$ cat src/rtl/dmem_arbiter.sv
// dmem_arbiter
//
// Purpose:
//   Shares one single-port synchronous data RAM between two requesters. The
//   processor datapath uses port C and the host loader/debug path uses port H.
//   A 3-state FSM (IDLE -> ACC -> RESP) carries out one access at a time.
//   Each access takes one ACC cycle and one RESP cycle, so a new access can
//   start at most every 2 cycles.
//
// Handshake (both ports):
//   - The requester raises req and holds req, wr, addr and wdata stable until
//     the cycle in which gnt is high.
//   - gnt is a one-cycle pulse in the ACC cycle. The operands are captured
//     when the winner is selected, so the requester may change them from the
//     gnt cycle onward.
//   - For a read, rvalid is a one-cycle pulse in the following RESP cycle,
//     with rdata valid in that cycle. rdata then keeps that value until the
//     same port's next read.
//   - A write never produces rvalid.
//   - If req is still high (or raised again) in the gnt cycle, the port takes
//     part in the next selection.
//
// Arbitration:
//   - A single requester always wins.
//   - On a tie, the port that did not win last time wins (last_win resets to H,
//     so the CPU wins the first tie after reset).
//   - While h_lock is high and the host won last time, any host request wins.
//
// Optional feature (macro DMEM_ARB_STATS_EN):
//   When defined, c_wait_cnt counts the cycles in which c_req=1 and c_gnt=0.
//   The counter saturates at 16'hFFFF and is cleared only by Reset.
//   When undefined, c_wait_cnt is tied to 0.
//
// Ports:
//   Clk, Reset                    rising-edge clock, async active-high reset
//   c_req/c_wr/c_addr/c_wdata     CPU request and operands
//   c_gnt/c_rvalid/c_rdata        CPU grant pulse, read-valid pulse, read data
//   h_req/h_wr/h_addr/h_wdata     host request and operands
//   h_lock                        host burst lock
//   h_gnt/h_rvalid/h_rdata        host grant pulse, read-valid pulse, read data
//   mem_en/mem_wr/mem_addr/mem_wdata  RAM control (active only in ACC)
//   mem_rdata                     RAM read data, valid 1 cycle after mem_en
//   busy                          FSM not in IDLE
//   state_out                     FSM state: IDLE=0, ACC=1, RESP=2
//   c_wait_cnt                    CPU stall counter (optional)

module dmem_arbiter #(
    parameter int AW = 8,
    parameter int DW = 16
) (
    input  logic          Clk,
    input  logic          Reset,
    input  logic          c_req,
    input  logic          c_wr,
    input  logic [AW-1:0] c_addr,
    input  logic [DW-1:0] c_wdata,
    output logic          c_gnt,
    output logic          c_rvalid,
    output logic [DW-1:0] c_rdata,
    input  logic          h_req,
    input  logic          h_wr,
    input  logic [AW-1:0] h_addr,
    input  logic [DW-1:0] h_wdata,
    input  logic          h_lock,
    output logic          h_gnt,
    output logic          h_rvalid,
    output logic [DW-1:0] h_rdata,
    output logic          mem_en,
    output logic          mem_wr,
    output logic [AW-1:0] mem_addr,
    output logic [DW-1:0] mem_wdata,
    input  logic [DW-1:0] mem_rdata,
    output logic          busy,
    output logic [1:0]    state_out,
    output logic [15:0]   c_wait_cnt
);

    typedef enum logic [1:0] {
        IDLE = 2'd0,
        ACC  = 2'd1,
        RESP = 2'd2
    } state_t;

    // Port encoding used for lat_win / last_win: 0 = CPU, 1 = host.
    state_t          state, state_nxt;
    logic            last_win;
    logic            lat_win;
    logic            lat_wr;
    logic [AW-1:0]   lat_addr;
    logic [DW-1:0]   lat_wdata;
    logic [DW-1:0]   c_rdata_q;
    logic [DW-1:0]   h_rdata_q;

    logic            any_req;
    logic            sel_h;
    logic            load;
    logic            in_acc;
    logic            rd_resp;

    assign any_req = c_req | h_req;

    // The host wins in three cases:
    //   - it is the only requester;
    //   - the CPU won last time (round-robin);
    //   - h_lock is high. This only matters when last_win is H, because when
    //     last_win is C the host already wins by round-robin.
    assign sel_h = h_req & (~c_req | ~last_win | h_lock);

    always_comb begin
        state_nxt = state;
        load      = 1'b0;
        case (state)
            IDLE: begin
                if (any_req) begin
                    load      = 1'b1;
                    state_nxt = ACC;
                end
            end
            ACC: begin
                state_nxt = RESP;
            end
            RESP: begin
                if (any_req) begin
                    load      = 1'b1;
                    state_nxt = ACC;
                end else begin
                    state_nxt = IDLE;
                end
            end
            default: begin
                state_nxt = IDLE;
            end
        endcase
    end

    // The RAM outputs are decoded from the state. An asynchronous reset during
    // ACC therefore drops mem_en/mem_wr at once, before the RAM edge can
    // commit the write.
    assign in_acc    = (state == ACC);
    assign rd_resp   = (state == RESP) & ~lat_wr;

    assign mem_en    = in_acc;
    assign mem_wr    = in_acc & lat_wr;
    assign mem_addr  = in_acc ? lat_addr  : '0;
    assign mem_wdata = in_acc ? lat_wdata : '0;

    assign c_gnt     = in_acc & ~lat_win;
    assign h_gnt     = in_acc &  lat_win;
    assign c_rvalid  = rd_resp & ~lat_win;
    assign h_rvalid  = rd_resp &  lat_win;

    // During RESP the RAM output passes straight through. After that, the
    // captured copy keeps the value until the port's next read.
    assign c_rdata   = c_rvalid ? mem_rdata : c_rdata_q;
    assign h_rdata   = h_rvalid ? mem_rdata : h_rdata_q;

    assign busy      = (state != IDLE);
    assign state_out = state;

    always_ff @(posedge Clk or posedge Reset) begin
        if (Reset) begin
            state     <= IDLE;
            last_win  <= 1'b1;
            lat_win   <= 1'b0;
            lat_wr    <= 1'b0;
            lat_addr  <= '0;
            lat_wdata <= '0;
            c_rdata_q <= '0;
            h_rdata_q <= '0;
        end else begin
            state <= state_nxt;
            if (load) begin
                lat_win   <= sel_h;
                lat_wr    <= sel_h ? h_wr    : c_wr;
                lat_addr  <= sel_h ? h_addr  : c_addr;
                lat_wdata <= sel_h ? h_wdata : c_wdata;
            end
            if (in_acc) begin
                last_win <= lat_win;
            end
            if (c_rvalid) begin
                c_rdata_q <= mem_rdata;
            end
            if (h_rvalid) begin
                h_rdata_q <= mem_rdata;
            end
        end
    end

`ifdef DMEM_ARB_STATS_EN
    logic [15:0] wait_q;

    always_ff @(posedge Clk or posedge Reset) begin
        if (Reset) begin
            wait_q <= '0;
        end else if (c_req && !c_gnt && (wait_q != 16'hFFFF)) begin
            wait_q <= wait_q + 16'd1;
        end
    end

    assign c_wait_cnt = wait_q;
`else
    assign c_wait_cnt = '0;
`endif

endmodule

$ cat config.mk
export PLATFORM = asap7
export DESIGN_NAME = dmem_arbiter
export DESIGN_NICKNAME = d
export VERILOG_FILES = /design/src/rtl/dmem_arbiter.sv
export SDC_FILE = /design/constraint.sdc
export NUM_CORES = 1
export LEC_CHECK = 0
export ABC_AREA = 1
export ABC_CLOCK_PERIOD_IN_PS = 1080
export BUFFER_PORTS_ARGS = -buffer_cell BUFx2_ASAP7_75t_R
export CAP_MARGIN = 15
export CORE_MARGIN = 1.5
export CORE_UTILIZATION = 35
export CORNER = WC
export CTS_CLUSTER_DIAMETER = 8
export DETAILED_ROUTE_END_ITERATION = 16
export PLACE_DENSITY = 0.66
export RECOVER_POWER = 100
export REMOVE_ABC_BUFFERS = 1
export SKIP_CTS_REPAIR_TIMING = 1
export SLEW_MARGIN = 20
export SYNTH_ARGS = -nofsm -noshare
export SYNTH_HDL_FRONTEND = slang
export SYNTH_SLANG_ARGS = --single-unit
$ cat constraint.sdc
# times in ps, capacitances in fF
create_clock -name Clk -period 1080 [get_ports Clk]
set_clock_uncertainty 20 [all_clocks]
set_input_delay 270 -clock Clk [delete_from_list [all_inputs] [get_ports Clk]]
set_output_delay 270 -clock Clk [all_outputs]
set_load 1 [all_outputs]
==> flow_metrics.env, run 1 <==
export IMPL_numCtsBuffers=9
export IMPL_yosysTopAreaCellShare_pct=40.7
export IMPL_hold_ws_ps=69.2
export IMPL_grt_pass1_vias=4126
export IMPL_clkTransAtPathRegs_ps=29
export IMPL_peakVddDrop_v=0.000726
export IMPL_avgSynthCellArea_sq_um=0.131
export IMPL_ant_nets=0
export IMPL_viasPerCell=5.78
export IMPL_ff2ff_path_depth=5
export IMPL_wl_microns=1340
export IMPL_leakage_nw=592
export IMPL_finalHoldViolations=0
export IMPL_holdCritPathClass="flop to flop"
export IMPL_ys_warn_count=1
export IMPL_fin_crit_ps=882
export IMPL_rsz0062_at_grt="false"
export IMPL_async_flop_share_pct=100
export IMPL_worst_slew_pin_slew_ps=535
export IMPL_fin_ws_ps=198
export IMPL_grt_overflow_total=0
export IMPL_fmax_mhz=1130
export IMPL_cts_tree="done"
export IMPL_drc=0
export IMPL_yosys_top_cells_area="DFFASRHQNx1 (41%), OAI21x1 (17%), NAND3x1 (9.0%)"
export IMPL_wl_per_cell_microns=1.89
export IMPL_drv_cap=0
export IMPL_synth_common_cells="INVx1 (85), OAI21x1 (83), DFFASRHQNx1 (61)"
export IMPL_htree_levels=3
export IMPL_post_route_period_util_pct=81.7
export IMPL_root_buffer="BUFx4"
export IMPL_syn_area_sq_um=56.9
export IMPL_area_growth_syn_to_layout_pct=23.7
export IMPL_grt_pass1_wl_microns=2110
export IMPL_power_density_mw_per_mm2=3050
export IMPL_ys_flop_type="DFFASRHQNx1"
export IMPL_crit_type="flop to output pin"
export IMPL_cp_required_ps=790
export IMPL_num_antenna_cells=0
export IMPL_grt_max_degree=52
export IMPL_num_rows=46
export IMPL_setup_viol=0
export IMPL_cts_buffer_depth=2
export IMPL_r2r_start="state_out[0]$_DFFE_PP0P_"
export IMPL_yosysTopAreaCell="DFFASRHQNx1"
export IMPL_port_buffers=135
export IMPL_numClockSinks=61
export IMPL_violations="max-slew violations"
export IMPL_place_hpwl_microns=1010
export IMPL_die_height_microns=15.7
export IMPL_ios=152
export IMPL_grtUsageTotal_pct=6.71
export IMPL_cp_max_fo=34
export IMPL_fin_nets=688
export IMPL_cp_end_kind="output pin"
export IMPL_cp_start_kind="flop"
export IMPL_synth_seq_cells=61
export IMPL_min_from="last_win$_DFFE_PP1P_"
export IMPL_hold_depth=1
export IMPL_start_util_pct=36.1
export IMPL_dp_cells=696
export IMPL_status="complete, but fails checks"
export IMPL_vias=4103
export IMPL_instances_no_fill=710
export IMPL_cp_arrival_ps=592
export IMPL_core_sq_um=158
export IMPL_clk_latency_ps=88
export IMPL_drt_iter0_drc=98
export IMPL_ys_types=20
export IMPL_die_x_microns=15.7
export IMPL_synth_seq_area_share_pct=40.7
export IMPL_drv_slew=94
export IMPL_postSynthCellCount=434
export IMPL_drive_gt1_share_pct=29.9
export IMPL_dieArea_sq_um=248
export IMPL_dr_pass1_iters=4
export IMPL_min_to="last_win$_DFFE_PP1P_"
export IMPL_reg2reg_setup_slack_ps=449
export IMPL_routabilityCongestion=0.577
export IMPL_timing_rr_end="lat_addr[7]$_DFFE_PP0P_"
export IMPL_fill_cells=845
export IMPL_yosysMostFrequentCell="INVx1"
export IMPL_slew_headroom_pct=-67.1
export IMPL_dpl_worst_slack_ps=360
[power by group]
group | total (mW) | leakage [nW] | switching, mW | internal (mW)
clock network | 0.0303 | 17.7 | 0.0165 | 0.0138
logic | 0.102 | 429 | 0.0609 | 0.0409
registers | 0.0822 | 145 | 0.00584 | 0.0762
[state kept, by name (all words and copies together) (netlist names)]
register and flops:
lat_wdata 16, lat_win 1, lat_addr 8, last_win 1
c_rdata_q 16, lat_wr 1, state_out 2, h_rdata_q 16
[how the worst max path moves through the flow]
stage	start	to	slack, ps	cells past startpoint
6_report	state_out[1]$_DFFE_PP0P_	h_rdata[9]	198	6
4_1_cts	state_out[0]$_DFFE_PP0P_	c_rdata[0]	256	5
3_3_place_gp	state_out[0]$_DFFE_PP0P_	h_rdata[9]	365	5
2_1_floorplan	state_out[1]$_DFFE_PP0P_	h_rdata[0]	-26	5
5_1_grt	state_out[1]$_DFFE_PP0P_	h_rdata[12]	170	6
3_5_place_dp	state_out[0]$_DFFE_PP0P_	c_rdata[0]	360	5
[layer usage]
layer / GRT usage, % / vias to the layer above / routed length (microns)
M1: - / 1598 / -
M2: 14.1 / 2202 / 504
M3: 11.8 / 235 / 573
M4: 4.61 / 68 / 196
M5: 2.75 / 0 / 66
M6: 0 / 0 / 0
M7: 0 / - / 0
[cell type report]
| type | instances | area (sq um) | area share (%) |
|---|---|---|---|
| Sequential cell | 61 | 23.1 | 32.9 |
| Tap cell | 92 | 2.68 | 3.81 |
| Tie cell | 77 | 3.37 | 4.79 |
| Timing Repair Buffer | 143 | 10.7 | 15.2 |
| Inverter | 90 | 3.99 | 5.68 |
| Clock buffer | 12 | 1.14 | 1.62 |
| Multi-Input combinational cell | 235 | 25.4 | 36.1 |
[metrics by stage]
stage | power (mW) | utilization, % | area (sq um) | setup TNS [ps]
2_1_floorplan | 0.152 | - | 56.0 | -817
3_3_place_gp | 0.184 | 43.8 | 69.0 | 0
3_5_place_dp | 0.185 | 43.8 | 69.0 | 0
4_1_cts | 0.216 | 44.5 | 70.1 | 0
5_1_grt | 0.226 | 44.6 | 70.3 | 0
6_report | 0.215 | 44.6 | 70.3 | 0
[cell families (layout without fill, tap and decap cells)]
group                  Yosys count  after routing  synth area share [%]
AO/OA/AOI/OAI                   86             86                  17.6
buffers and inverters          136            245                  14.6
flip-flops                      61             61                  40.7
other                            2             77                 0.154
AND/OR/NAND/NOR                149            149                  27.0
[worst max-delay path: stages, from the launching register on]
cell         delay, ps
DFFASRHQNx1         97
INVx1               41
AND3x1              59
BUFx2              165
NAND3x1             36
NAND2x1             42
BUFx2               38
[cells in the final DEF, fill, tap and decap left out]
master       netlist  final
AND2x2            28     28
AND3x1            28     28
AO21x1             1      1
AOI21x1            2      2
BUFx10             0      1
BUFx2             31    142
BUFx3              6      2
BUFx4              0      9
BUFx6f             2      1
DFFASRHQNx1       61     61
INVx1             85     88
INVx3              2      2
NAND2x1           58     58
NAND3x1           32     32
NOR2x1             3      3
OAI21x1           83     83
TIEHIx1            1     61
TIELOx1            1     16
Note: power is estimated with default switching activity, not from simulation.
==> inputs of run 2 (changes only) <==
--- a/config.mk
+++ b/config.mk
@@ -6,7 +6,7 @@
 export NUM_CORES = 1
 export LEC_CHECK = 0
 export ABC_AREA = 1
-export ABC_CLOCK_PERIOD_IN_PS = 1080
+export ABC_CLOCK_PERIOD_IN_PS = 880
 export BUFFER_PORTS_ARGS = -buffer_cell BUFx2_ASAP7_75t_R
 export CAP_MARGIN = 15
 export CORE_MARGIN = 1.5
==> constraint.sdc (replaced) <==
# times in ps, capacitances in fF
create_clock -name Clk -period 880 [get_ports Clk]
set_clock_uncertainty 20 [all_clocks]
set_input_delay 220 -clock Clk [delete_from_list [all_inputs] [get_ports Clk]]
set_output_delay 220 -clock Clk [all_outputs]
set_load 1 [all_outputs]
==> flow_metrics.env, run 2 (synthesis gave the netlist of run 1 again) <==
export IMPL_placed_area_sq_um=69.1
export IMPL_post_route_period_util_pct=87.6
export IMPL_worst_slew_pin_slew_ps=534
export IMPL_timing_rr_end="lat_addr[3]$_DFFE_PP0P_"
export IMPL_ant_nets=0
export IMPL_core_sq_um=158
export IMPL_cp_arrival_ps=531
export IMPL_fin_ws_ps=109
export IMPL_final_area_sq_um=71.5
export IMPL_reg_largest_list="c_rdata_q: 16 flops, h_rdata_q: 16 flops, lat_wdata: 16 flops"
export IMPL_htree_levels=3
export IMPL_cp_max_fo=16
export IMPL_cts_tree="done"
export IMPL_ff2ff_path_depth=4
export IMPL_num_rows=46
export IMPL_fill_cells=805
export IMPL_cp_required_ps=640
export IMPL_drt_m2_wl_microns=529
export IMPL_drt_iter0_drc=79
export IMPL_die_height_microns=15.7
export IMPL_holdCritPathClass="flop to flop"
export IMPL_violations="max-slew violations"
export IMPL_dr_pass1_iters=4
export IMPL_fmax_mhz=1300
export IMPL_clk_latency_ps=90
export IMPL_numClockSinks=61
export IMPL_cp_end_kind="output pin"
export IMPL_grt_overflow_total=0
export IMPL_port_buffers=135
export IMPL_route_m3_wl_microns=562
export IMPL_wl_per_cell_microns=1.88
export IMPL_drv_slew=88
export IMPL_clkTransAtPathRegs_ps=32
export IMPL_vias=4156
export IMPL_place_hpwl_microns=995
export IMPL_power_density_mw_per_mm2=3970
export IMPL_final_common_cell="BUFx2"
export IMPL_grt_max_degree=36
export IMPL_num_antenna_cells=0
export IMPL_grt_pass1_vias=4080
export IMPL_root_buffer="BUFx4"
export IMPL_dieArea_sq_um=248
export IMPL_ios=152
export IMPL_wl_microns=1340
export IMPL_setup_viol=0
export IMPL_viasPerCell=5.82
export IMPL_drc=0
export IMPL_reg2reg_setup_slack_ps=280
export IMPL_crit_type="flop to output pin"
export IMPL_die_x_microns=15.7
export IMPL_wl_m4_microns=192
export IMPL_r2r_start="state_out[0]$_DFFE_PP0P_"
export IMPL_rsz0062_at_grt="false"
export IMPL_slew_headroom_pct=-66.9
export IMPL_layout_common_cells="BUFx2 (139), INVx1 (88), OAI21x1 (83), DFFASRHQNx1 (61), TIEHIx1 (61)"
export IMPL_peakVddDrop_v=0.000831
export IMPL_area_growth_syn_to_layout_pct=25.8
export IMPL_fin_nets=688
export IMPL_cp_start_kind="flop"
export IMPL_dpl_worst_slack_ps=210
export IMPL_numCtsBuffers=9
export IMPL_fin_crit_ps=771
export IMPL_finalHoldViolations=0
export IMPL_drive_gt1_share_pct=30.4
export IMPL_drv_cap=0
export IMPL_grt_pass1_wl_microns=2130
export IMPL_status="complete, but fails checks"
export IMPL_grtUsageTotal_pct=6.72
export IMPL_cts_buffer_depth=2
export IMPL_endpoint="c_rdata[8]"
export IMPL_crit_start="state_out[1]$_DFFE_PP0P_"
export IMPL_start_util_pct=36.1
export IMPL_leakage_nw=628
export IMPL_routabilityCongestion=0.563
run 2: cell types whose count changed in the layout (fill, tap and decap cells not counted), sizes merged:
cell  change
INV       +1
BUF       +3
run 2: worst min path at each step:
stage                                 endpoint                 start  slack (ps)  cells past startpoint
after floorplan           last_win$_DFFE_PP1P_  last_win$_DFFE_PP1P_          65                      1
after global placement    last_win$_DFFE_PP1P_  last_win$_DFFE_PP1P_          68                      1
after detailed placement  last_win$_DFFE_PP1P_  last_win$_DFFE_PP1P_          70                      1
after CTS                 last_win$_DFFE_PP1P_  last_win$_DFFE_PP1P_          69                      1
after global routing      last_win$_DFFE_PP1P_  last_win$_DFFE_PP1P_          71                      1
final                     last_win$_DFFE_PP1P_  last_win$_DFFE_PP1P_          69                      1
run 2: worst max-delay path, stage by stage, from the launching register on:
cell,delay (ps)
DFFASRHQNx1,97
INVx1,41
AND3x1,58
BUFx2,58
BUFx12f,46
BUFx12f,40
NAND3x1,20
NAND2x1,33
BUFx2,35
run 2: layer usage:
metal | global-route usage, % | share of wire (%) | vias up
M2 | 15.1 | 39 | 2238
M6 | 0 | 0 | 0
M4 | 4.45 | 14 | 63
M5 | 2.50 | 4.2 | 0
M1 | - | - | 1602
M7 | 0 | 0 | -
M3 | 11.3 | 42 | 253
run 2: area by class of cell:
type / instances / area (sq um) / share of cell area (%)
clock buffers: 15 / 2.06 / 2.87
clock inverters: 1 / 0.0729 / 0.102
inverters: 90 / 3.99 / 5.58
multi-input cells: 235 / 25.4 / 35.5
flip-flops and latches: 61 / 23.1 / 32.3
well taps: 92 / 2.68 / 3.75
tie cells: 77 / 3.37 / 4.71
repair buffers: 143 / 10.9 / 15.2
run 2: through the flow:
stage	hold WS (ps)	util (%)	power, mW	instances	setup TNS (ps)
floorplan	65.2	-	0.186	463	-5689
global placement	67.5	43.8	0.225	696	0
detailed placement	69.6	43.8	0.227	696	0
CTS	69.4	45.2	0.285	712	0
global route	71.5	45.4	0.297	714	0
finish	68.9	45.4	0.284	714	0
run 2: power breakdown:
group	internal (mW)	switching, mW	total, mW
clock	0.0347	0.0234	0.0582
sequential	0.0934	0.00726	0.101
combinational	0.0503	0.0743	0.125
total	0.178	0.105	0.284
==> inputs of run 3 (changes only) <==
==> constraint.sdc (replaced) <==
# times in ps, capacitances in fF
create_clock -name Clk -period 880 [get_ports Clk]
set_clock_uncertainty 20 [all_clocks]
set_input_delay 220 -clock Clk [delete_from_list [all_inputs] [get_ports Clk]]
set_output_delay 220 -clock Clk [all_outputs]
set_load 5 [all_outputs]
==> flow_metrics.env, run 3 (synthesis gave the netlist of run 1 again) <==
export IMPL_leakage_nw=604
export IMPL_fin_util_pct=45.0
export IMPL_power_density_mw_per_mm2=4470
export IMPL_ant_nets=0
export IMPL_holdCritPathClass="flop to flop"
export IMPL_die_height_microns=15.7
export IMPL_cp_slowest_cell="INVx1"
export IMPL_layout_common_cells="BUFx2 (139), INVx1 (88), OAI21x1 (83), DFFASRHQNx1 (61), TIEHIx1 (61)"
export IMPL_start_util_pct=36.1
export IMPL_rsz0062_at_grt="false"
export IMPL_core_sq_um=158
export IMPL_port_buffers=135
export IMPL_drv_slew=100
export IMPL_place_hpwl_microns=1010
export IMPL_numClockSinks=61
export IMPL_ios=152
export IMPL_viasPerCell=5.84
export IMPL_routabilityCongestion=0.559
export IMPL_drt_m2_wl_microns=506
export IMPL_dr_pass1_iters=4
export IMPL_fin_total_pwr_mw=0.317
export IMPL_grt_max_degree=36
export IMPL_final_common_cell="BUFx2"
export IMPL_post_route_period_util_pct=87.6
export IMPL_cts_tree="done"
export IMPL_fin_crit_ps=771
export IMPL_root_buffer="BUFx4"
export IMPL_wl_m4_microns=207
export IMPL_drt_iter0_drc=80
export IMPL_numCtsBuffers=9
export IMPL_grtUsageTotal_pct=6.77
export IMPL_grt_overflow_total=0
export IMPL_hold_depth=1
export IMPL_htree_levels=3
export IMPL_grt_pass1_vias=4059
export IMPL_ff2ff_path_depth=4
export IMPL_cp_arrival_ps=531
export IMPL_placed_area_sq_um=69.1
export IMPL_crit_family="buffers and inverters"
export IMPL_cp_max_fo=28
export IMPL_cts_buffer_depth=2
export IMPL_drv_cap=0
export IMPL_num_antenna_cells=0
export IMPL_wl_microns=1340
export IMPL_grt_pass1_wl_microns=2130
export IMPL_cp_end_kind="output pin"
export IMPL_reg_largest_list="c_rdata_q: 16 flops, h_rdata_q: 16 flops, lat_wdata: 16 flops"
export IMPL_final_area_sq_um=70.9
export IMPL_crit_chain="INVx1 -> AND3x1 -> BUFx2"
export IMPL_path_depth=3
export IMPL_drive_gt1_share_pct=30.2
export IMPL_worst_slew_pin_slew_ps=537
export IMPL_cp_required_ps=640
export IMPL_dieArea_sq_um=248
export IMPL_num_rows=46
export IMPL_max_stage_delay_ps=164
export IMPL_peakVddDrop_v=0.00109
export IMPL_fin_nets=686
export IMPL_die_x_microns=15.7
export IMPL_clk_latency_ps=90
export IMPL_drc=0
export IMPL_route_m3_wl_microns=568
export IMPL_setup_viol=0
export IMPL_clkTransAtPathRegs_ps=30
export IMPL_vias=4161
export IMPL_area_growth_syn_to_layout_pct=24.6
export IMPL_violations="max-slew violations"
export IMPL_fill_cells=857
export IMPL_finalHoldViolations=0
export IMPL_critPathBufInv=2
export IMPL_fmax_mhz=1300
export IMPL_status="complete, but fails checks"
export IMPL_wl_per_cell_microns=1.89
export IMPL_crit_type="flop to output pin"
export IMPL_slew_headroom_pct=-67.9
export IMPL_cp_start_kind="flop"
run 3: cell types whose count changed in the layout (fill, tap and decap cells not counted):
cell     change
BUFx10       -2
BUFx12f      -2
BUFx3        -1
BUFx5        +1
BUFx8        +1
INVx3        +1
run 3: worst paths after layout:
path	startpoint	end	slack [ps]
worst max-delay path	state_out[0]$_DFFE_PP0P_	c_gnt	109
min in group asynchronous	Reset	lat_addr[4]$_DFFE_PP0P_	221
max in group asynchronous	Reset	h_rdata_q[9]$_DFF_PP0_	359
worst min register to register	last_win$_DFFE_PP1P_	last_win$_DFFE_PP1P_	69
worst max register to register	state_out[0]$_DFFE_PP0P_	lat_addr[7]$_DFFE_PP0P_	293
worst min-delay path	last_win$_DFFE_PP1P_	last_win$_DFFE_PP1P_	69
run 3: report_power, final:
group | internal [mW] | switching [mW]
clock network | 0.0307 | 0.0233
logic | 0.0503 | 0.111
registers | 0.0935 | 0.00713
run 3: cell type report:
cell class / count / area (sq um) / share of cell area, %
flip-flops and latches: 61 / 23.1 / 32.6
tie cells: 77 / 3.37 / 4.75
clock buffers: 14 / 1.82 / 2.57
clock inverters: 2 / 0.146 / 0.206
well taps: 92 / 2.68 / 3.79
multi-input cells: 235 / 25.4 / 35.8
repair buffers: 141 / 10.4 / 14.6
inverters: 90 / 3.99 / 5.64
run 3: through the flow:
step	cells	setup TNS [ps]	hold slack, ps	worst slack, ps
2_1_floorplan	463	-8302	65.6	-228
3_3_place_gp	696	0	67.8	238
3_5_place_dp	696	0	68.8	234
4_1_cts	712	0	68.6	127
5_1_grt	712	0	72.8	79.0
6_report	712	0	68.8	109
run 3: worst reg2reg max path: stages, from the launching register on:
cell and delay, ps:
DFFASRHQNx1 125, OAI21x1 48, INVx1 240, OAI21x1 91
OAI21x1 31
run 3: layer usage:
metal | up-vias | global-route usage [%] | share of wire [%]
M2 | 2223 | 14.6 | 38
M1 | 1598 | - | -
M7 | - | 0 | 0
M3 | 274 | 11.8 | 42
M4 | 66 | 4.58 | 15
M5 | 0 | 2.57 | 4.5
M6 | 0 | 0 | 0
